--- src/rtl/delay_down_counter.sv ---
// rtl/delay_down_counter.sv - loadable down-counter with a zero flag
module delay_down_counter #(
  parameter int CNT_W = 8
) (
  input  logic             clk,
  input  logic             rst_n,
  input  logic             load,
  input  logic             dec,
  input  logic [CNT_W-1:0] load_val,
  output logic             zero
);

  logic [CNT_W-1:0] cnt;

  // Load has priority; decrement holds at zero so an idle counter never wraps
  always_ff @(posedge clk or negedge rst_n) begin
    if (!rst_n) begin
      cnt <= '0;
    end else if (load) begin
      cnt <= load_val;
    end else if (dec && (cnt != '0)) begin
      cnt <= cnt - CNT_W'(1);
    end
  end

  assign zero = (cnt == '0);

endmodule

--- config.mk ---
export PLATFORM = asap7
export DESIGN_NAME = delay_down_counter
export DESIGN_NICKNAME = d
export VERILOG_FILES = /design/src/rtl/delay_down_counter.sv
export SDC_FILE = /design/constraint.sdc
export NUM_CORES = 1
export LEC_CHECK = 0
export ABC_AREA = 1
export BUFFER_PORTS_ARGS = -buffer_cell BUFx2_ASAP7_75t_R
export CAP_MARGIN = 20
export CORE_MARGIN = 2
export CORE_UTILIZATION = 40
export CORNER = BC
export DETAILED_ROUTE_END_ITERATION = 10
export PLACE_DENSITY = 0.59
export SLEW_MARGIN = 20
export SYNTH_ARGS = -nofsm -noshare
export SYNTH_HDL_FRONTEND = slang
export SYNTH_SLANG_ARGS = --single-unit
--- constraint.sdc ---
# times in ps, capacitances in fF
create_clock -name clk -period 507 [get_ports clk]
set_input_delay 50.7 -clock clk [delete_from_list [all_inputs] [get_ports clk]]
set_output_delay 50.7 -clock clk [all_outputs]
set_load 2 [all_outputs]
==> results of run 1 <==
metrics by stage:
stage / instance area, µm² / worst slack [ps] / hold slack [ps] / utilization, % / std cells
2_1_floorplan: 9.944 / 337.4 / 33.80 / - / 85
3_3_place_gp: 11.59 / 299.7 / 47.90 / 52.54 / 129
3_5_place_dp: 11.59 / 296.7 / 48.01 / 52.54 / 129
4_1_cts: 11.81 / 288.6 / 19.27 / 53.54 / 132
5_1_grt: 11.81 / 283.1 / 18.39 / 53.54 / 132
6_report: 11.81 / 289.6 / 19.16 / 53.54 / 132
synth_stat cells (2+ instances only):
| cell type | instances |
|---|---|
| INVx1 | 9 |
| OAI21x1 | 9 |
| AND2x2 | 8 |
| AO21x1 | 5 |
| AOI21x1 | 7 |
| NOR2x1 | 8 |
| NAND2x2 | 2 |
| OR2x2 | 2 |
| NAND2x1 | 11 |
| DFFASRHQNx1 | 8 |
worst max-delay path: cells and delay by family (launching register included):
kind | cells | cell delay (ps)
DFF | 1 | 57
buffers and inverters | 2 | 22
and+or+nand+nor | 3 | 58
metal layers:
layer | share of wire, % | global-route usage, %
M5 | 5.3 | 1.518
M3 | 50 | 5.744
M2 | 35 | 5.470
M4 | 8.2 | 1.705
M6 | 0 | 0
M7 | 0 | 0
how the worst max path moves through the flow:
stage	start	endpoint	slack (ps)
after floorplan	cnt[0]	zero	337
after global routing	cnt[0]	zero	283
after global placement	cnt[0]	cnt[0]	300
final	cnt[0]	zero	290
after detailed placement	cnt[0]	cnt[0]	297
after CTS	cnt[0]	zero	289
report_power, final:
| group | switching [W] | total [W] | leakage, nW | internal, W |
|---|---|---|---|---|
| combinational | 0.0000170 | 0.0000308 | 4.75 | 0.0000138 |
| sequential | 0.00000544 | 0.0000301 | 0.938 | 0.0000246 |
| clock | 0.00000869 | 0.0000166 | 0.130 | 0.00000795 |
cell families (layout without fill, tap and decap cells):
kind of cell,Yosys count,in the layout
xor gates and xnor gates,2,2
AOI/OAI and AO/OA,22,22
buffers and inverters,11,24
DFF,8,8
other,1,8
and+or+nand+nor,34,34
placed cells by master (no fill, tap or decap):
cell,netlist,layout
BUFx2,1,15
OA21x2,1,1
AO21x1,5,5
TIEHIx1,1,8
NAND2x2,2,2
NOR2x2,1,1
NOR2x1,8,8
INVx1,9,9
DFFASRHQNx1,8,8
XOR2x2,1,1
NAND2x1,11,11
AOI21x1,7,7
XNOR2x2,1,1
OAI21x1,9,9
AND2x2,8,8
OR2x2,2,2
OR3x1,1,1
NAND3x1,1,1
area by class of cell:
type                    count  area share [%]
repair buffers             12           7.407
tie cells                   8           2.963
well taps                  34           8.395
flip-flops and latches      8           25.68
clock buffers               3           1.852
inverters                   9           3.333
multi-input cells          58           50.37
==> flow_summary.json, run 1 <==
{
  "area_growth_pct": 22.55,
  "drive_gt1_share_pct": 31.63,
  "m2_length_um": 60,
  "synth_area_leader_cell": "DFFASRHQNx1",
  "period_minus_slack_ps": 217.4,
  "yosys.area_share.adder_pct": 0,
  "outcome": "finished, final reports clean",
  "gp_congestion": 0.4993,
  "clk_pin_slew_ps": 13,
  "ys.flop_type": "DFFASRHQNx1",
  "regToRegStartpoint": "cnt[0]",
  "rsz0062_at_grt": "no",
  "synth-simple-area-share_pct": 33.43,
  "fp.coreArea_um2": 22.06,
  "syn-cell-area_um2": 9.637,
  "cts_tree": "built",
  "tightest_slew_ps": 99.94,
  "overflow": 0,
  "io_buffers": 12,
  "max_freq_ghz": 4.599,
  "grt_pass1_vias": 631,
  "async_flop_share_pct": 100.0,
  "grt_max_degree": 14,
  "multiInputGateArea_um2": 5.949,
  "fp.dieW_um": 8.908,
  "cap_viol_max_count": 0,
  "synth_comb_area_leader": "simple AND/OR/NAND/NOR gates",
  "skew_ps": 1.746,
  "wl_per_cell_um": 1.288,
  "crit_top_cell": "NAND2x2",
  "finalHoldViolCount": 0,
  "slew_viol_final": 0,
  "fin_nets": 112,
  "synth_warnings": 1,
  "crit_path_end_kind": "output port",
  "synth_cells": 78,
  "htreeDepth": 1,
  "cp-start-kind": "flop",
  "io_pins": 13,
  "die-area_um2": 79.35,
  "numCtsBuffers": 3,
  "cts_root_buf": "BUFx2",
  "start_util_pct": 43.69,
  "clockBufferDepth": 2,
  "power_w": 0.00007750,
  "cts_setup_buffers": 0,
  "ys_seq_area_share_pct": 31.47,
  "rrSetupSlack_ps": 296,
  "fillers": 138,
  "dr.first_iter.drc_count": 14,
  "yosys.area.top_type_share_pct": 31.47,
  "arrival_ps": 167,
  "worstSkewPairLatency_ps": 28,
  "drc": 0,
  "ys_types": 19,
  "crit_type": "flop to output port",
  "largest_register_ff_count": 8,
  "vias_per_cell": 5.068,
  "route.vias.total": 669,
  "ctsResizeCount": 0,
  "wirelength_um": 170,
  "cpMaxStageDelayCell": "DFFASRHQNx1",
  "dp_hpwl_um": 139.5,
  "ir_worst_vdd_uv": 1557,
  "synth_top_cells_by_area": "DFFASRHQNx1, OAI21x1, NAND2x1",
  "r2r-end": "cnt[0]",
  "r2r_cells": 7,
  "cts_hold_buf": 0,
  "die_height_um": 8.908,
  "required_ps": 456,
  "max_slew_margin_pct": 68.77,
  "synth-seq-cells": 8,
  "powerDensity_nw_per_um2": 6562,
  "regMostFlops": "cnt",
  "fin_crit_sh_pct": 42.88,
  "reg_top3": "cnt: 8 flops",
  "avgSynthCellArea_um2": 0.1236,
  "regArea_um2": 3.033,
  "m3_wirelength_um": 85,
  "p_leak_nw": 5.821,
  "path_max_fanout": 6,
  "fp-row-count": 17,
  "synth_xor_area_share_pct": 3.328,
  "finalSetupTns_ps": 0,
  "m4_length_um": 14,
  "diodes": 0,
  "grt_usage_pct": 2.943,
  "grt_pass1_wl_um": 288,
  "setup_viol": 0,
  "worstPathCellList": "NAND2x2, NOR2x2, NAND2x2, INVx1, BUFx2",
  "synth_compound_area_share_pct": 24.96,
  "clock-sinks": 8,
  "hp-class": "primary input to async pin",
  "dr.pass1.iters": 2,
  "critPathMaxStageDelay_ps": 57,
  "postRouteAntennaNets": 0
}
(Power assumes the default switching activity.)
==> run 2, diff against run 1 <==
clock period = 230 ps   (was 507 ps; I/O delays follow)
==> run 2 against run 1 <==
Critical path depth stayed put. Global-route usage is essentially flat. Design area is 2.1% higher. Register-to-register slack got worse by 250 ps. Non-clock buffer count increased by 3. Largest cell class unchanged.
==> flow_summary.json, run 2 (synthesis gave the netlist of run 1 again) <==
{
  "reg_top3": "cnt: 8 flops",
  "p_sw_share_pct": 39.82,
  "powerDensity_nw_per_um2": 14230,
  "max_slew_margin_pct": 84.46,
  "p_int_w": 0.0001032,
  "die-area_um2": 79.35,
  "r2r-end": "cnt[0]",
  "fp.coreArea_um2": 22.06,
  "outcome": "finished, final reports clean",
  "largest_register_ff_count": 8,
  "multiInputGateArea_um2": 5.949,
  "cp_num_buf_inv": 2,
  "fp.dieW_um": 8.908,
  "required_ps": 207,
  "drive_gt1_share_pct": 33.66,
  "cts_hold_buf": 1,
  "fp-row-count": 17,
  "cts_tree": "built",
  "path_max_fanout": 6,
  "switchingPower_w": 0.00006831,
  "pwr-share-seq_pct": 38.6,
  "gp_congestion": 0.4929,
  "io_pins": 13,
  "r2r_cells": 7,
  "pwr-share-clk_pct": 21.0,
  "max_freq_ghz": 5.274,
  "dp_hpwl_um": 142.7,
  "regMostFlops": "cnt",
  "clk_pin_slew_ps": 12,
  "regToRegStartpoint": "cnt[0]",
  "wirelength_um": 168,
  "route.vias.total": 650,
  "io_buffers": 12,
  "postRouteAntennaNets": 0,
  "p_leak_nw": 6.000,
  "die_height_um": 8.908,
  "grt_max_degree": 13,
  "arrival_ps": 167,
  "regArea_um2": 3.033,
  "wl_per_cell_um": 1.244,
  "post-route-util_pct": 54.66,
  "cts_setup_buffers": 0,
  "cpMaxStageDelayCell": "DFFASRHQNx1",
  "final_cell_mix": "BUFx2, NAND2x1, INVx1, OAI21x1",
  "clock-sinks": 8,
  "ctsResizeCount": 0,
  "dr.first_iter.drc_count": 25,
  "grt_usage_pct": 2.944,
  "cp-start-kind": "flop",
  "fillers": 128,
  "diodes": 0,
  "placed_area_um2": 11.77,
  "hp-class": "primary input to async pin",
  "dr.pass1.iters": 2,
  "m2_length_um": 66,
  "vias_per_cell": 4.815,
  "start_util_pct": 43.69,
  "htreeDepth": 1,
  "tightest_slew_ps": 49.74,
  "finalHoldViolCount": 0,
  "slew_viol_final": 0,
  "m3_wirelength_um": 77,
  "cts_root_buf": "BUFx2",
  "mostFrequentLayoutCell": "BUFx2",
  "clockBufferDepth": 2,
  "crit_type": "flop to output port",
  "m4_length_um": 10,
  "overflow": 0,
  "setup_viol": 0,
  "period_minus_slack_ps": 189.6,
  "comb_power_share_pct": 40.3,
  "skew_ps": 1.384,
  "crit_family": "simple AND/OR/NAND/NOR gates",
  "drc": 0,
  "worstSkewPairLatency_ps": 28,
  "ir_worst_vdd_uv": 2975,
  "crit_top_cell": "NAND2x2",
  "finalSetupTns_ps": 0,
  "fin_area_um2": 12.06,
  "critPathMaxStageDelay_ps": 57,
  "rrSetupSlack_ps": 43,
  "rsz0062_at_grt": "no",
  "crit_path_end_kind": "output port",
  "area_growth_pct": 25.12,
  "fin_nets": 115,
  "fin_crit_sh_pct": 82.43,
  "cap_viol_max_count": 0,
  "grt_pass1_wl_um": 286,
  "worstPathCellList": "NAND2x2, NOR2x2, NAND2x2, INVx1, BUFx2",
  "grt_pass1_vias": 666,
  "numCtsBuffers": 3
}
[run 2: changes by cell type in the layout (fill, tap and decap cells not counted)]
| cell | before | now |
|---|---|---|
| BUFx3 | 0 | 2 |
| BUFx2 | 15 | 16 |
[run 2: metal layers]
layer	part of all wire, %	vias to the layer above	track usage, %
M4	6.0	14	1.499
M5	7.7	0	2.093
M6	0	0	0
M3	46	20	5.350
M7	0	-	0
M1	-	284	-
M2	39	332	5.608
[run 2: worst reg2reg max path, stage by stage, from the launching register on]
cell	delay [ps]
DFFASRHQNx1	57
NAND2x2	23
NOR2x2	20
NAND2x2	17
AOI21x1	21
INVx1	19
NAND2x1	11
OAI21x1	7
[run 2: stage by stage]
stage          hold slack [ps]  worst slack, ps  std cells  power (W)
4_1_cts                  3.126            39.16        135  0.0001732
3_5_place_dp             28.05            43.77        131  0.0001367
2_1_floorplan            6.097            61.11         85  0.0001262
6_report                 3.481            40.40        135  0.0001715
3_3_place_gp             28.06            46.53        131  0.0001366
5_1_grt                  3.152            32.92        135  0.0001792
[run 2: how the worst max path moves through the flow]
stage	from	to	slack, ps	cells past startpoint
floorplan	cnt[0]	cnt[2]	61	7
global placement	cnt[0]	cnt[0]	47	7
detailed placement	cnt[0]	cnt[0]	44	7
CTS	cnt[0]	zero	39	5
global route	cnt[0]	zero	33	5
finish	cnt[0]	zero	40	5
[run 2: final cells by class]
| type | count | area share [%] |
|---|---|---|
| Clock buffer | 3 | 1.814 |
| Inverter | 9 | 3.265 |
| Multi-Input combinational cell | 58 | 49.33 |
| Sequential cell | 8 | 25.15 |
| Tap cell | 34 | 8.222 |
| Tie cell | 8 | 2.902 |
| Timing Repair Buffer | 15 | 9.311 |
[run 2: power by group through the flow]
stage	logic (W)	registers [W]	clock network, W
floorplan	0.0000601	0.0000661	0
global route	0.0000726	0.0000671	0.0000394
CTS	0.0000698	0.0000665	0.0000369
global placement	0.0000693	0.0000674	0
detailed placement	0.0000693	0.0000675	0
finish	0.0000692	0.0000663	0.0000360
==> run 3, diff against run 2 <==
PLACE_DENSITY = 0.61   (was 0.59)
clock period = 170 ps   (was 230 ps; I/O delays follow)
==> run 3 against run 2 <==
Critical path depth stayed put. Sequential power rose by 26%. Count of clock-buffer cells in the layout did not move. First-iteration DRC count fell by 96%. Register-to-register slack worse by 33 ps. Combinational power is 73% higher. Routed wire length up 6.5%. Clock power up 35%. Design area up 7.9%. Utilization up 4.3 points. Clock skew rose by 0.071 ps. Final cell count increased by 8.1%.
==> flow_summary.json, run 3 (synthesis gave the netlist of run 1 again) <==
{
  "outcome": "finished, final reports clean",
  "final-instance-count-excl-fill": 146,
  "path_max_fanout": 4,
  "area_growth_pct": 34.95,
  "holdWs_ps": 8.251,
  "postRouteAntennaNets": 0,
  "crit_top_cell": "NAND2x2",
  "worstPathCellList": "NAND2x2, NOR2x2, NAND2x2, INVx1, BUFx2",
  "critPathMaxStageDelay_ps": 49,
  "largest_register_ff_count": 8,
  "clk_pin_slew_ps": 12,
  "skew_ps": 1.455,
  "worstSkewPairLatency_ps": 28,
  "clock-sinks": 8,
  "setup_viol": 0,
  "hp-class": "primary input to async pin",
  "required_ps": 153,
  "post-route-util_pct": 58.96,
  "io_buffers": 12,
  "reg_top3": "cnt: 8 flops",
  "crit_type": "flop to output port",
  "clockBufferDepth": 2,
  "cp_num_buf_inv": 2,
  "io_pins": 13,
  "grt_pass1_vias": 715,
  "route.vias.total": 736,
  "dr.pass1.iters": 2,
  "dr.first_iter.drc_count": 1,
  "cpMaxStageDelayCell": "DFFASRHQNx1",
  "fin_crit_sh_pct": 96.01,
  "start_util_pct": 43.69,
  "crit_family": "flip-flops",
  "final_cell_mix": "BUFx2, BUFx3, NAND2x1",
  "startpoint": "cnt[1]",
  "arrival_ps": 146,
  "finalSetupTns_ps": 0,
  "rsz0062_at_grt": "no",
  "fp-row-count": 17,
  "max_slew_margin_pct": 85.67,
  "grt_max_degree": 13,
  "numCtsBuffers": 3,
  "cts_root_buf": "BUFx2",
  "fp.coreArea_um2": 22.06,
  "post-place-cells": 140,
  "p_leak_nw": 6.766,
  "grt_usage_pct": 3.104,
  "cap_viol_max_count": 0,
  "cts_tree": "built",
  "wl_per_cell_um": 1.226,
  "tightest_slew_ps": 45.87,
  "drive_gt1_share_pct": 40.18,
  "wirelength_um": 179,
  "slew_viol_final": 0,
  "dp_hpwl_um": 156,
  "die-area_um2": 79.35,
  "vias_per_cell": 5.041,
  "regToRegStartpoint": "cnt[1]",
  "drc": 0,
  "die_height_um": 8.908,
  "crit_path_end_kind": "output port",
  "mostFrequentLayoutCell": "BUFx2",
  "gp_congestion": 0.5112,
  "fp.dieW_um": 8.908,
  "regMostFlops": "cnt",
  "htreeDepth": 1,
  "fin_nets": 126,
  "overflow": 0,
  "power_w": 0.0002521,
  "powerDensity_nw_per_um2": 19380,
  "period_minus_slack_ps": 163.2,
  "ir_worst_vdd_uv": 5528,
  "finalHoldViolCount": 0,
  "rrSetupSlack_ps": 11,
  "diodes": 0,
  "grt_pass1_wl_um": 308,
  "max_freq_ghz": 6.127,
  "cp-start-kind": "flop"
}
-- run 3: cell types whose count changed in the layout (fill, tap and decap cells not counted), sizes merged --
cell | previous run | this run
BUF | 18 | 29
-- run 3: worst paths after layout --
check,endpoint,depth (start not counted)
setup / recovery,zero,5
hold / removal,cnt[2],3
setup reg to reg,cnt[2],7
hold reg to reg,cnt[0],2
max in group asynchronous,cnt[6],3
min in group clk,cnt[3],3
-- run 3: tightest hold or removal path, stage by stage --
cell and delay [ps]:
BUFx2 10, BUFx2 11, BUFx2 21
-- run 3: cell type report --
class                   count  area [µm²]
clock buffers               3      0.2187
fillers                   143       9.054
inverters                   9      0.3937
multi-input cells          58       5.949
flip-flops and latches      8       3.033
well taps                  34      0.9914
tie cells                   8      0.3499
repair buffers             26       2.070
-- run 3: per-stage QoR --
step / cell area, µm² / setup slack, ps
detailed placement: 12.55 / 7.150
CTS: 12.92 / 6.004
finish: 13.01 / 6.790
global placement: 12.55 / 9.737
global route: 13.01 / 0.7071
floorplan: 9.944 / 1.107
-- run 3: routing by layer --
| layer | vias up | global-route usage, % | wire length, µm |
|---|---|---|---|
| M1 | 306 | - | - |
| M7 | - | 0 | 0 |
| M3 | 41 | 5.940 | 84 |
| M6 | 0 | 0 | 0 |
| M5 | 0 | 1.936 | 14 |
| M4 | 12 | 1.602 | 19 |
| M2 | 377 | 5.787 | 60 |
-- run 3: report_power, final --
part | switching [W] | total [W] | internal, W
logic | 0.0000616 | 0.000120 | 0.0000585
clock network | 0.0000249 | 0.0000486 | 0.0000237
registers | 0.00000987 | 0.0000834 | 0.0000735
-- run 3: timing repair --
item                                   in CTS  in global routing
setup endpoints to repair                   0                  1
hold buffers                                2                  0
endpoints found under the hold margin       8                  0
setup buffers                               0                  1
gates resized for setup                     0                  0
